--- src/rtl/run_control_unit.sv ---
// Run/halt sequencer: PC reset pulse, commit enable, single-step and breakpoint.
// Ports: clk_i, reset_i (sync, active-high), run_req_i/halt_req_i/step_req_i
//    (level requests, halt > step > run), pc_i, bp_en_i, bp_addr_i;
//    outputs pc_reset_o, cpu_en_o (commit enable), halted_o, state_o
//    (0 RST_HOLD, 1 HALT, 2 RUN, 3 STEP, 4 BREAK), cycle_count_o (commits).
// Optional: define RUN_CONTROL_BREAKPOINT_EN for breakpoint/BREAK support.
module run_control_unit #(
   parameter int PC_WIDTH     = 8,
   parameter int RESET_CYCLES = 3,
   parameter int CNT_WIDTH    = 16
) (
   input  logic                 clk_i,
   input  logic                 reset_i,
   input  logic                 run_req_i,
   input  logic                 halt_req_i,
   input  logic                 step_req_i,
   input  logic [PC_WIDTH-1:0]  pc_i,
   input  logic                 bp_en_i,
   input  logic [PC_WIDTH-1:0]  bp_addr_i,
   output logic                 pc_reset_o,
   output logic                 cpu_en_o,
   output logic                 halted_o,
   output logic [2:0]           state_o,
   output logic [CNT_WIDTH-1:0] cycle_count_o
);

   localparam logic [2:0] RST_HOLD = 3'd0;
   localparam logic [2:0] HALT     = 3'd1;
   localparam logic [2:0] RUN      = 3'd2;
   localparam logic [2:0] STEP     = 3'd3;
   localparam logic [2:0] BRK      = 3'd4;

   localparam int HW = (RESET_CYCLES > 1) ? $clog2(RESET_CYCLES) : 1;
   localparam logic [HW-1:0] HOLD_LAST = HW'(RESET_CYCLES - 1);

   logic [2:0]           state_q, state_d;
   logic [HW-1:0]        hold_q, hold_d;
   logic [CNT_WIDTH-1:0] cnt_q, cnt_d;
   logic                 bp_hit;
   logic                 cpu_en;

`ifdef RUN_CONTROL_BREAKPOINT_EN
   logic bp_skip_q, bp_skip_d;

   // bp_skip lets a resume execute the trapped instruction once
   assign bp_hit = bp_en_i && (pc_i == bp_addr_i) && !bp_skip_q;

   always_comb begin
      bp_skip_d = bp_skip_q;
      if (cpu_en)
         bp_skip_d = 1'b0;
      if (state_q == BRK && !halt_req_i && (step_req_i || run_req_i))
         bp_skip_d = 1'b1;
   end

   always_ff @(posedge clk_i) begin
      if (reset_i)
         bp_skip_q <= 1'b0;
      else
         bp_skip_q <= bp_skip_d;
   end
`else
   logic unused_bp;

   assign bp_hit    = 1'b0;
   assign unused_bp = ^{bp_en_i, bp_addr_i, pc_i};
`endif

   // Depends only on state and breakpoint match, never on requests
   always_comb begin
      cpu_en = 1'b0;
      case (state_q)
         RUN:     cpu_en = !bp_hit;
         STEP:    cpu_en = 1'b1;
         default: cpu_en = 1'b0;
      endcase
   end

   always_comb begin
      state_d = state_q;
      hold_d  = hold_q;
      case (state_q)
         RST_HOLD: begin
            if (hold_q == HOLD_LAST)
               state_d = HALT;
            else
               hold_d = hold_q + 1'b1;
         end
         HALT, BRK: begin
            if (halt_req_i)
               state_d = HALT;
            else if (step_req_i)
               state_d = STEP;
            else if (run_req_i)
               state_d = RUN;
         end
         RUN: begin
            if (halt_req_i)
               state_d = HALT;
            else if (bp_hit)
               state_d = BRK;
         end
         STEP:    state_d = HALT;
         default: state_d = RST_HOLD;
      endcase
   end

   assign cnt_d = cpu_en ? cnt_q + CNT_WIDTH'(1) : cnt_q;

   always_ff @(posedge clk_i) begin
      if (reset_i) begin
         state_q <= RST_HOLD;
         hold_q  <= '0;
         cnt_q   <= '0;
      end else begin
         state_q <= state_d;
         hold_q  <= hold_d;
         cnt_q   <= cnt_d;
      end
   end

   assign pc_reset_o    = (state_q == RST_HOLD);
   assign cpu_en_o      = cpu_en;
   assign halted_o      = (state_q == HALT) || (state_q == BRK);
   assign state_o       = state_q;
   assign cycle_count_o = cnt_q;

endmodule

--- config.mk ---
export PLATFORM = ihp-sg13g2
export DESIGN_NAME = run_control_unit
export DESIGN_NICKNAME = d
export VERILOG_FILES = /design/src/rtl/run_control_unit.sv
export SDC_FILE = /design/constraint.sdc
export NUM_CORES = 1
export LEC_CHECK = 0
export BUFFER_PORTS_ARGS = -buffer_cell sg13g2_buf_2
export CORE_AREA = 18 18 81 84
export CTS_BUF_LIST = sg13g2_buf_2
export DETAILED_ROUTE_END_ITERATION = 12
export DIE_AREA = 0 0 99 102
export GPL_ROUTABILITY_DRIVEN = 0
export GPL_TIMING_DRIVEN = 0
export PLACE_DENSITY = 0.77
export SYNTH_ARGS = -nofsm -noshare
export SYNTH_HDL_FRONTEND = slang
export SYNTH_SLANG_ARGS = --single-unit
--- constraint.sdc ---
create_clock -name clk_i -period 1.25 [get_ports clk_i]
set_input_delay 0.1875 -clock clk_i [delete_from_list [all_inputs] [get_ports clk_i]]
set_output_delay 0.1875 -clock clk_i [all_outputs]
set_load 0.1 [all_outputs]
==> impl_metrics.json, run 1 <==
{
  "outcome": "complete, no violations",
  "min_to": "state_o[1]$_SDFFE_PP0P_",
  "final_core_util_pct": 58.3,
  "period_needed_ns": 1.24,
  "setup_violations": 0,
  "arrival_ns": 1.32,
  "endpoint_kind": "register",
  "r2r_start": "cycle_count_o[1]$_SDFFE_PP0P_",
  "stdcell_area_mm2": 0.00234,
  "reg2reg_depth": 6,
  "vdd_drop_max_mv": 5.81,
  "worstMarginPinSlew_ns": 0.271,
  "tritoncts": "built",
  "finClkSkew_ns": 0.00469,
  "min_from": "halt_req_i",
  "io_pins": 44,
  "synthCells": 106,
  "area_growth_pct": 28.7,
  "drtAntennaViolNets": 0,
  "routed_via_density": 4.95,
  "power_density_mw_per_mm2": 665,
  "reg2reg_to": "cycle_count_o[9]$_SDFFE_PP0P_",
  "initial_core_util_pct": 45.3,
  "dr.first_iter.drc_count": 62,
  "clockBufferDepth": 2,
  "relSlewSlack_pct": 89.2,
  "portBuffers": 25,
  "hold_viol_final": 0,
  "path_max_fanout": 8,
  "ff2ff_setup_slack_ns": 0.007,
  "min_path_type": "in2reg",
  "grt_pass1_vias": 848,
  "drc": 0,
  "wl_per_cell_um": 19.7,
  "synth_area_mm2": 0.00182,
  "synth_area_leader_cell": "dfrbpq_1",
  "required_ns": 1.33,
  "ys_top_cells_by_area": "dfrbpq_1 (54%), xnor2_1 (10%), nor2_1 (8.0%)",
  "fin_cells": 164,
  "syn_avg_cell_area_um2": 17.1,
  "synth.distinct_cells": 23,
  "grt_use_total_pct": 5.01,
  "grt_first_pass_wirelength_um": 5410,
  "die_w_um": 99,
  "cts-root-buf": "buf_2",
  "crit_type": "reg2reg",
  "vias": 812,
  "die_height_um": 102,
  "netlist.area_leader.share_pct": 53.9,
  "rsz0062_at_grt": "yes",
  "clkSinkCount": 20,
  "drv_slew": 0,
  "drv_fanout": 0,
  "dp_hpwl_um": 2580,
  "insertion_delay_ns": 0.19,
  "row_count": 17,
  "hold_depth": 2,
  "num_tap_cells": 0,
  "fin_crit_sh_pct": 99.4,
  "grt-ovfl-total": 0,
  "max_freq_mhz": 805,
  "drive_gt1_share_pct": 29.9,
  "synth_seq_cells": 20,
  "crit_start": "cycle_count_o[1]$_SDFFE_PP0P_",
  "place_inst": 155,
  "regArea_mm2": 0.00100,
  "num-fill-cells": 233,
  "core_mm2": 0.00401,
  "nets": 185,
  "antennaDiodeCount": 0,
  "clk_pin_slew_ns": 0.06,
  "yosys_warnings": 1,
  "dr.pass1.iters": 4,
  "antenna_found_initial": 0,
  "htreeDepth": 2,
  "totalWireLength_um": 3240,
  "grt_start_max_net_pins": 9,
  "critPathLaunchType": "register",
  "p_leak_uw": 0.111,
  "place_area_mm2": 0.00225,
  "seq_area_frac_synth_pct": 53.9,
  "die_area_mm2": 0.0101,
  "max_cap_viol_count": 0,
  "cts_made_buffers": 5,
  "multi_input_area_um2": 738
}
where the power goes:
part	switching (uW)	internal, uW
combinational	225	99.2
sequential	36.0	931
clock	138	125
repair_timing:
action	CTS	global route
hold buffers	0	0
resized for setup	0	2
hold endpoints to repair	0	0
setup buffers	0	1
setup endpoints to repair	0	6
critical path, cell delays in order (launching register included):
cell and delay, ns:
dfrbpq_2 0.22, nand4_1 0.21, buf_4 0.14, buf_1 0.15, nor4_1 0.24, xnor2_1 0.14
nor2_1 0.05
worst max path at each step:
stage                                           endpoint  slack [ns]  cells past startpoint
final                      cycle_count_o[9]$_SDFFE_PP0P_       0.007                      6
after detailed placement  cycle_count_o[13]$_SDFFE_PP0P_        0.02                      6
after CTS                  cycle_count_o[9]$_SDFFE_PP0P_       0.002                      6
after global placement    cycle_count_o[13]$_SDFFE_PP0P_        0.21                      5
after floorplan                   hold_q[1]$_SDFFE_PP0P_       -0.02                      5
after global routing       cycle_count_o[9]$_SDFFE_PP0P_       -0.06                      6
cell type report:
type | instances | share of cell area [%]
flip-flops and latches | 20 | 42.9
multi-input cells | 71 | 31.6
repair buffers | 31 | 12.0
tie cells | 21 | 6.52
clock buffers | 8 | 3.11
plain buffers | 7 | 2.48
inverters | 6 | 1.40
Yosys cell counts (all sizes together):
cell / instances
xor2: 3
nor2b: 4
tielo: 1
nor4: 5
nand2b: 1
or4: 1
nor3: 6
a21oi: 3
or2: 1
nand4: 3
nor2: 20
tiehi: 1
o21ai: 1
buf: 7
mux2: 1
dfrbpq: 20
nand2: 5
xnor2: 13
a221oi: 1
nand3: 3
inv: 6
placed cells by master (no fill, tap or decap), types with 4 or more instances in the layout:
cell type / Yosys / final
dfrbpq_1: 20 / 8
buf_1: 6 / 12
nor2_1: 20 / 19
dfrbpq_2: 0 / 12
tiehi: 1 / 20
nor3_1: 6 / 6
xnor2_1: 13 / 13
buf_2: 0 / 31
nor4_1: 4 / 4
inv_1: 6 / 6
nand2_1: 5 / 5
cells by family after synthesis:
group | Yosys count | share of synthesized area, %
AOI/OAI and AO/OA | 5 | 2.80
xor gates and xnor gates | 16 | 12.8
buffers and inverters | 13 | 5.00
DFF | 20 | 53.9
muxes | 1 | 0.999
other | 2 | 0.799
and+or+nand+nor | 49 | 23.7
sequential cells by signal, summed over array words and instances (netlist names):
register / flops
state_o: 2
cycle_count_o: 16
hold_q: 2
metal layers:
| metal | up-vias | global-route usage [%] | routed length, um | part of all wire [%] |
|---|---|---|---|---|
| Metal1 | 456 | - | - | - |
| Metal4 | 0 | 0 | 34 | 1.1 |
| Metal5 | - | 0 | 0 | 0 |
| Metal2 | 346 | 13.0 | 1830 | 57 |
| Metal3 | 10 | 7.54 | 1370 | 42 |
stage by stage:
stage / hold WS (ns) / setup WS [ns] / TNS (ns) / power [uW]
4_1_cts: 0.122 / 0.00238 / 0 / 1550
3_5_place_dp: 0.317 / 0.0158 / 0 / 1300
2_1_floorplan: 0.246 / -0.0230 / -0.0230 / 1230
3_3_place_gp: 0.313 / 0.209 / 0 / 1280
6_report: 0.131 / 0.00722 / 0 / 1550
5_1_grt: 0.131 / -0.0621 / -0.121 / 1620
(Power assumes the default switching activity.)
==> run 2, diff against run 1 <==
Settings changed: ABC_AREA set to 1, PLACE_DENSITY 0.77 to 0.74.
Clock period 1.25 ns to 1.45 ns, I/O delays scaled along.
==> run 2 against run 1 <==
Net effect: non-clock buffer count is 9 higher; cell count is 9.1% higher; synthesized cell count is 1.9% higher.
==> impl_metrics.json, run 2 <==
{
  "cts_made_buffers": 5,
  "drc": 0,
  "grt_use_total_pct": 4.96,
  "swShare_pct": 25.9,
  "max_freq_mhz": 727,
  "ys_top_cells_by_area": "dfrbpq_1 (57%), nor2_1 (7.2%), nor3_1 (6.9%)",
  "setup_violations": 0,
  "mostFrequentLayoutCell": "buf_2",
  "p_sw_uw": 334,
  "die_area_mm2": 0.0101,
  "largest_register_ffs": 16,
  "die_w_um": 99,
  "row_count": 17,
  "synth_area_leader_cell": "dfrbpq_1",
  "syn_avg_cell_area_um2": 15.8,
  "min_path_type": "in2reg",
  "crit_family": "simple AND/OR/NAND/NOR gates",
  "clk_pin_slew_ns": 0.07,
  "fin_crit_sh_pct": 94.9,
  "drive_gt1_share_pct": 31.3,
  "netlist.area_leader.share_pct": 57.4,
  "synthCells": 108,
  "grt_pass1_vias": 823,
  "vias": 834,
  "fin_cells": 179,
  "p_leak_uw": 0.112,
  "critPathLaunchType": "register",
  "ctsHoldBuffers": 0,
  "routed_via_density": 4.66,
  "r2r_start": "state_o[1]$_SDFFE_PP0P_",
  "cts-root-buf": "buf_2",
  "grt_start_max_net_pins": 9,
  "finClkSkew_ns": 0.00841,
  "wl_metal3_um": 1050,
  "synth_seq_cells": 20,
  "endpoint_kind": "register",
  "synth.distinct_cells": 22,
  "clkSinkCount": 20,
  "grt-ovfl-total": 0,
  "insertion_delay_ns": 0.20,
  "yosys_warnings": 1,
  "htreeDepth": 2,
  "p_int_uw": 953,
  "crit_path_max_incr_delay_ns": 0.21,
  "place_inst": 153,
  "crit_start": "state_o[1]$_SDFFE_PP0P_",
  "synth_common_cells": "dfrbpq_1 (20), nor2_1 (17), inv_1 (16)",
  "antenna_found_initial": 0,
  "power_density_mw_per_mm2": 552,
  "synth_ff_type": "dfrbpq_1",
  "dr.first_iter.drc_count": 58,
  "relSlewSlack_pct": 91.2,
  "tritoncts": "built",
  "period_needed_ns": 1.38,
  "num_tap_cells": 0,
  "core_mm2": 0.00401,
  "wl_metal2_um": 2040,
  "hold_viol_final": 0,
  "portBuffers": 25,
  "cp_slowest_cell": "dfrbpq_2",
  "crit_type": "reg2reg",
  "clkPwrFrac_pct": 18.0,
  "totalWireLength_um": 3200,
  "path_buf_inv": 2,
  "outcome": "complete, no violations",
  "io_pins": 44,
  "dr.pass1.iters": 4,
  "seq_area_frac_synth_pct": 57.4,
  "initial_core_util_pct": 42.5,
  "worstMarginPinSlew_ns": 0.219,
  "drtAntennaViolNets": 0,
  "arrival_ns": 1.46,
  "synth_area_mm2": 0.00171,
  "max_cap_viol_count": 0,
  "required_ns": 1.54,
  "clockBufferDepth": 2,
  "nets": 200,
  "drv_slew": 0,
  "p_seq_share_pct": 62.5,
  "metal4_wirelength_um": 107,
  "dp_hpwl_um": 2440,
  "path_max_fanout": 4,
  "vdd_drop_max_mv": 7.99,
  "area_growth_pct": 36.6,
  "die_height_um": 102,
  "wl_per_cell_um": 17.9,
  "min_from": "reset_i",
  "antennaDiodeCount": 0,
  "p_comb_share_pct": 19.5,
  "path_cells": "nand2_2, nor2b_2, nand4_1, buf_2, nor3_2, nand4_1, buf_4, nor3_2, nand2_2, nand2b_2, nor2b_2",
  "finalPower_uw": 1290,
  "layout_common_cells": "buf_2 (34), buf_1 (20), tiehi (20)",
  "grt_first_pass_wirelength_um": 5150,
  "drv_fanout": 0,
  "yosysMostFrequentCell": "dfrbpq_1",
  "rsz0062_at_grt": "yes"
}
==> run 2: per-layer routing <==
layer	vias up	part of all wire, %	global-route usage [%]
Metal1	476	-	-
Metal2	339	64	15.3
Metal3	19	33	5.57
Metal4	0	3.3	0
Metal5	-	0	0
==> run 2: worst register-to-register path: stages, from the launching register on <==
cell,delay (ns)
dfrbpq_2,0.21
nand2_2,0.06
nor2b_2,0.08
nand4_1,0.12
buf_2,0.11
nor3_2,0.08
nand4_1,0.11
buf_4,0.11
nor3_2,0.15
nand2_2,0.10
nand2b_2,0.04
nor2b_2,0.09
==> run 2: layout make-up <==
type | count | area (um2)
Fill cell | 237 | 1680
Inverter | 16 | 87.1
Multi-Input combinational cell | 67 | 628
Buffer | 3 | 21.8
Sequential cell | 20 | 994
Tie cell | 21 | 152
Timing Repair Buffer | 44 | 374
Clock buffer | 8 | 72.6
==> run 2: power groups by stage <==
| stage | Combinational (uW) | Sequential [uW] | Clock [uW] |
|---|---|---|---|
| after detailed placement | 248 | 820 | 0 |
| final | 251 | 804 | 231 |
| after global placement | 237 | 818 | 0 |
| after global routing | 267 | 804 | 271 |
| after CTS | 250 | 804 | 241 |
| after floorplan | 154 | 860 | 0 |
==> run 2: repair_timing <==
item                                    CTS  global route
pin swaps                                 3             7
endpoints found under the hold margin     0             0
endpoints found under the setup margin    3             7
gates resized for setup                   1             3
setup buffers                            11             7
==> run 2: path summary, 6_finish.rpt <==
check	depth (start not counted)	slack, ns	endpoint
worst max-delay path	11	0.07	cycle_count_o[15]$_SDFFE_PP0P_
worst min-delay path	2	0.20	cycle_count_o[5]$_SDFFE_PP0P_
worst max register to register	11	0.07	cycle_count_o[15]$_SDFFE_PP0P_
worst min register to register	2	0.32	hold_q[0]$_SDFFE_PP0P_
==> run 2: kinds of logic (layout without fill, tap and decap cells) <==
| family | after synthesis | after routing | synth area share [%] |
|---|---|---|---|
| other cells | 2 | 21 | 0.851 |
| buf+inv | 19 | 71 | 6.38 |
| compound gates | 9 | 9 | 4.79 |
| flops | 20 | 20 | 57.4 |
| simple gates | 58 | 58 | 30.5 |
==> run 2: metrics by stage <==
step / hold slack (ns) / area, um2 / worst slack (ns) / utilization, % / setup TNS, ns
floorplan: 0.276 / 1870 / -0.0703 / - / -0.141
global placement: 0.292 / 2090 / -0.0376 / 52.2 / -0.0469
detailed placement: 0.302 / 2100 / -0.129 / 52.4 / -0.281
CTS: 0.182 / 2260 / 0.0119 / 56.4 / 0
global route: 0.172 / 2330 / -0.0703 / 58.1 / -0.181
finish: 0.198 / 2330 / 0.0737 / 58.1 / 0
==> run 3, diff against run 2 <==
Settings changed: SETUP_SLACK_MARGIN set to 0.2.
==> run 3 against run 2 <==
Net effect: non-clock buffer count shrank 3; sequential power hardly changed; register-to-register slack better by 0.06 ns; critical path depth shrank 1; clock power down 2%; global-route usage is 0.52 points lower; critical endpoint is now cycle_count_o[14]$_SDFFE_PP0P_; clock skew rose by 0.00078 ns.
==> impl_metrics.json, run 3 (synthesis gave the netlist of run 2 again) <==
{
  "finClkSkew_ns": 0.00920,
  "max_freq_mhz": 761,
  "die_height_um": 102,
  "p_seq_share_pct": 62.7,
  "num-fill-cells": 222,
  "setup_violations": 0,
  "cts_made_buffers": 5,
  "swShare_pct": 25.6,
  "vias": 826,
  "antennaDiodeCount": 0,
  "cts-root-buf": "buf_2",
  "layout_common_cells": "buf_2 (35), tiehi (20), buf_1 (16)",
  "wl_per_cell_um": 17.6,
  "final_core_util_pct": 58.0,
  "antenna_found_initial": 0,
  "dr.first_iter.drc_count": 43,
  "p_int_uw": 955,
  "drv_fanout": 0,
  "clkSinkCount": 20,
  "fin_crit_sh_pct": 90.7,
  "r2r_start": "state_o[1]$_SDFFE_PP0P_",
  "drc": 0,
  "io_pins": 44,
  "relSlewSlack_pct": 91.2,
  "required_ns": 1.53,
  "dp_hpwl_um": 2310,
  "period_needed_ns": 1.31,
  "clk_pin_slew_ns": 0.06,
  "rsz0062_at_grt": "yes",
  "min_from": "reset_i",
  "die_area_mm2": 0.0101,
  "grt_first_pass_wirelength_um": 4770,
  "portBuffers": 25,
  "tritoncts": "built",
  "dr.pass1.iters": 4,
  "endpoint_kind": "register",
  "power_density_mw_per_mm2": 552,
  "drive_gt1_share_pct": 35.8,
  "routed_via_density": 4.69,
  "initial_core_util_pct": 42.5,
  "drv_slew": 0,
  "nets": 197,
  "grt_pass1_vias": 792,
  "setup_tns_ns": 0,
  "place_area_mm2": 0.00211,
  "crit_start": "state_o[1]$_SDFFE_PP0P_",
  "grt_use_total_pct": 4.44,
  "p_sw_uw": 329,
  "fin_cells": 176,
  "grt-ovfl-total": 0,
  "hold_viol_final": 0,
  "mostFrequentLayoutCell": "buf_2",
  "place_inst": 153,
  "grt_start_max_net_pins": 9,
  "p_comb_share_pct": 19.6,
  "outcome": "complete, no violations",
  "ff2ff_setup_slack_ns": 0.14,
  "row_count": 17,
  "core_mm2": 0.00401,
  "totalWireLength_um": 3090,
  "p_leak_uw": 0.116,
  "max_cap_viol_count": 0,
  "critPathLaunchType": "register",
  "die_w_um": 99,
  "arrival_ns": 1.39,
  "largest_register_ffs": 16,
  "worstMarginPinSlew_ns": 0.221,
  "clkPwrFrac_pct": 17.7,
  "finalPower_uw": 1280,
  "num_tap_cells": 0,
  "area_growth_pct": 36.4,
  "insertion_delay_ns": 0.20,
  "stdcell_area_mm2": 0.00233,
  "drtAntennaViolNets": 0,
  "crit_type": "reg2reg",
  "min_path_type": "in2reg",
  "clockBufferDepth": 2,
  "vdd_drop_max_mv": 5.14,
  "path_max_fanout": 4,
  "htreeDepth": 2
}
[run 3: cell count changes in the layout (fill, tap and decap cells not counted)]
cell,previous run,this run
buf_1,20,16
buf_2,34,35
nand2_1,10,7
inv_2,0,3
inv_1,16,13
nand2_2,2,5
[run 3: worst paths after layout]
check | endpoint | depth (start not counted)
min reg2reg | hold_q[0]$_SDFFE_PP0P_ | 2
max | cycle_count_o[14]$_SDFFE_PP0P_ | 10
min | cycle_count_o[5]$_SDFFE_PP0P_ | 2
max reg2reg | cycle_count_o[14]$_SDFFE_PP0P_ | 10
[run 3: metrics by stage]
stage | worst slack [ns] | hold slack, ns
floorplan | -0.0703 | 0.276
global placement | -0.0173 | 0.292
detailed placement | -0.100 | 0.311
CTS | 0.113 | 0.184
global route | 0.0419 | 0.185
finish | 0.135 | 0.192
[run 3: routing by layer]
metal	GRT usage [%]	wire length (um)	vias up
Metal5	0	0	-
Metal4	0	55	0
Metal3	6.13	1160	13
Metal2	12.3	1870	339
Metal1	-	-	474
[run 3: power by group through the flow]
stage | combinational, uW | sequential [uW] | clock, uW
after floorplan | 157 | 861 | 0
after global placement | 239 | 819 | 0
final | 251 | 806 | 227
after global routing | 267 | 804 | 260
after detailed placement | 248 | 820 | 0
after CTS | 251 | 804 | 234
[run 3: area by class of cell]
type,instances,area (um2),share of cell area (%)
flip-flops and latches,20,994,42.7
inverters,16,92.5,3.98
multi-input cells,67,639,27.5
tie cells,21,152,6.55
clock buffers,8,72.6,3.12
plain buffers,3,21.8,0.936
repair buffers,41,354,15.2
[run 3: critical path, cell delays in order (launching register included)]
cell	delay, ns
dfrbpq_2	0.20
nand2_2	0.06
nor2b_2	0.06
nand4_1	0.17
nor3_2	0.13
nand4_1	0.13
buf_4	0.12
nor3_2	0.12
buf_1	0.10
o21ai_1	0.06
nor2b_1	0.05
[run 3: repair_timing]
item,CTS,global route
pin swaps,5,6
gates resized for setup,0,8
hold buffers,0,0
endpoints found under the setup margin,6,7
setup buffers,12,3
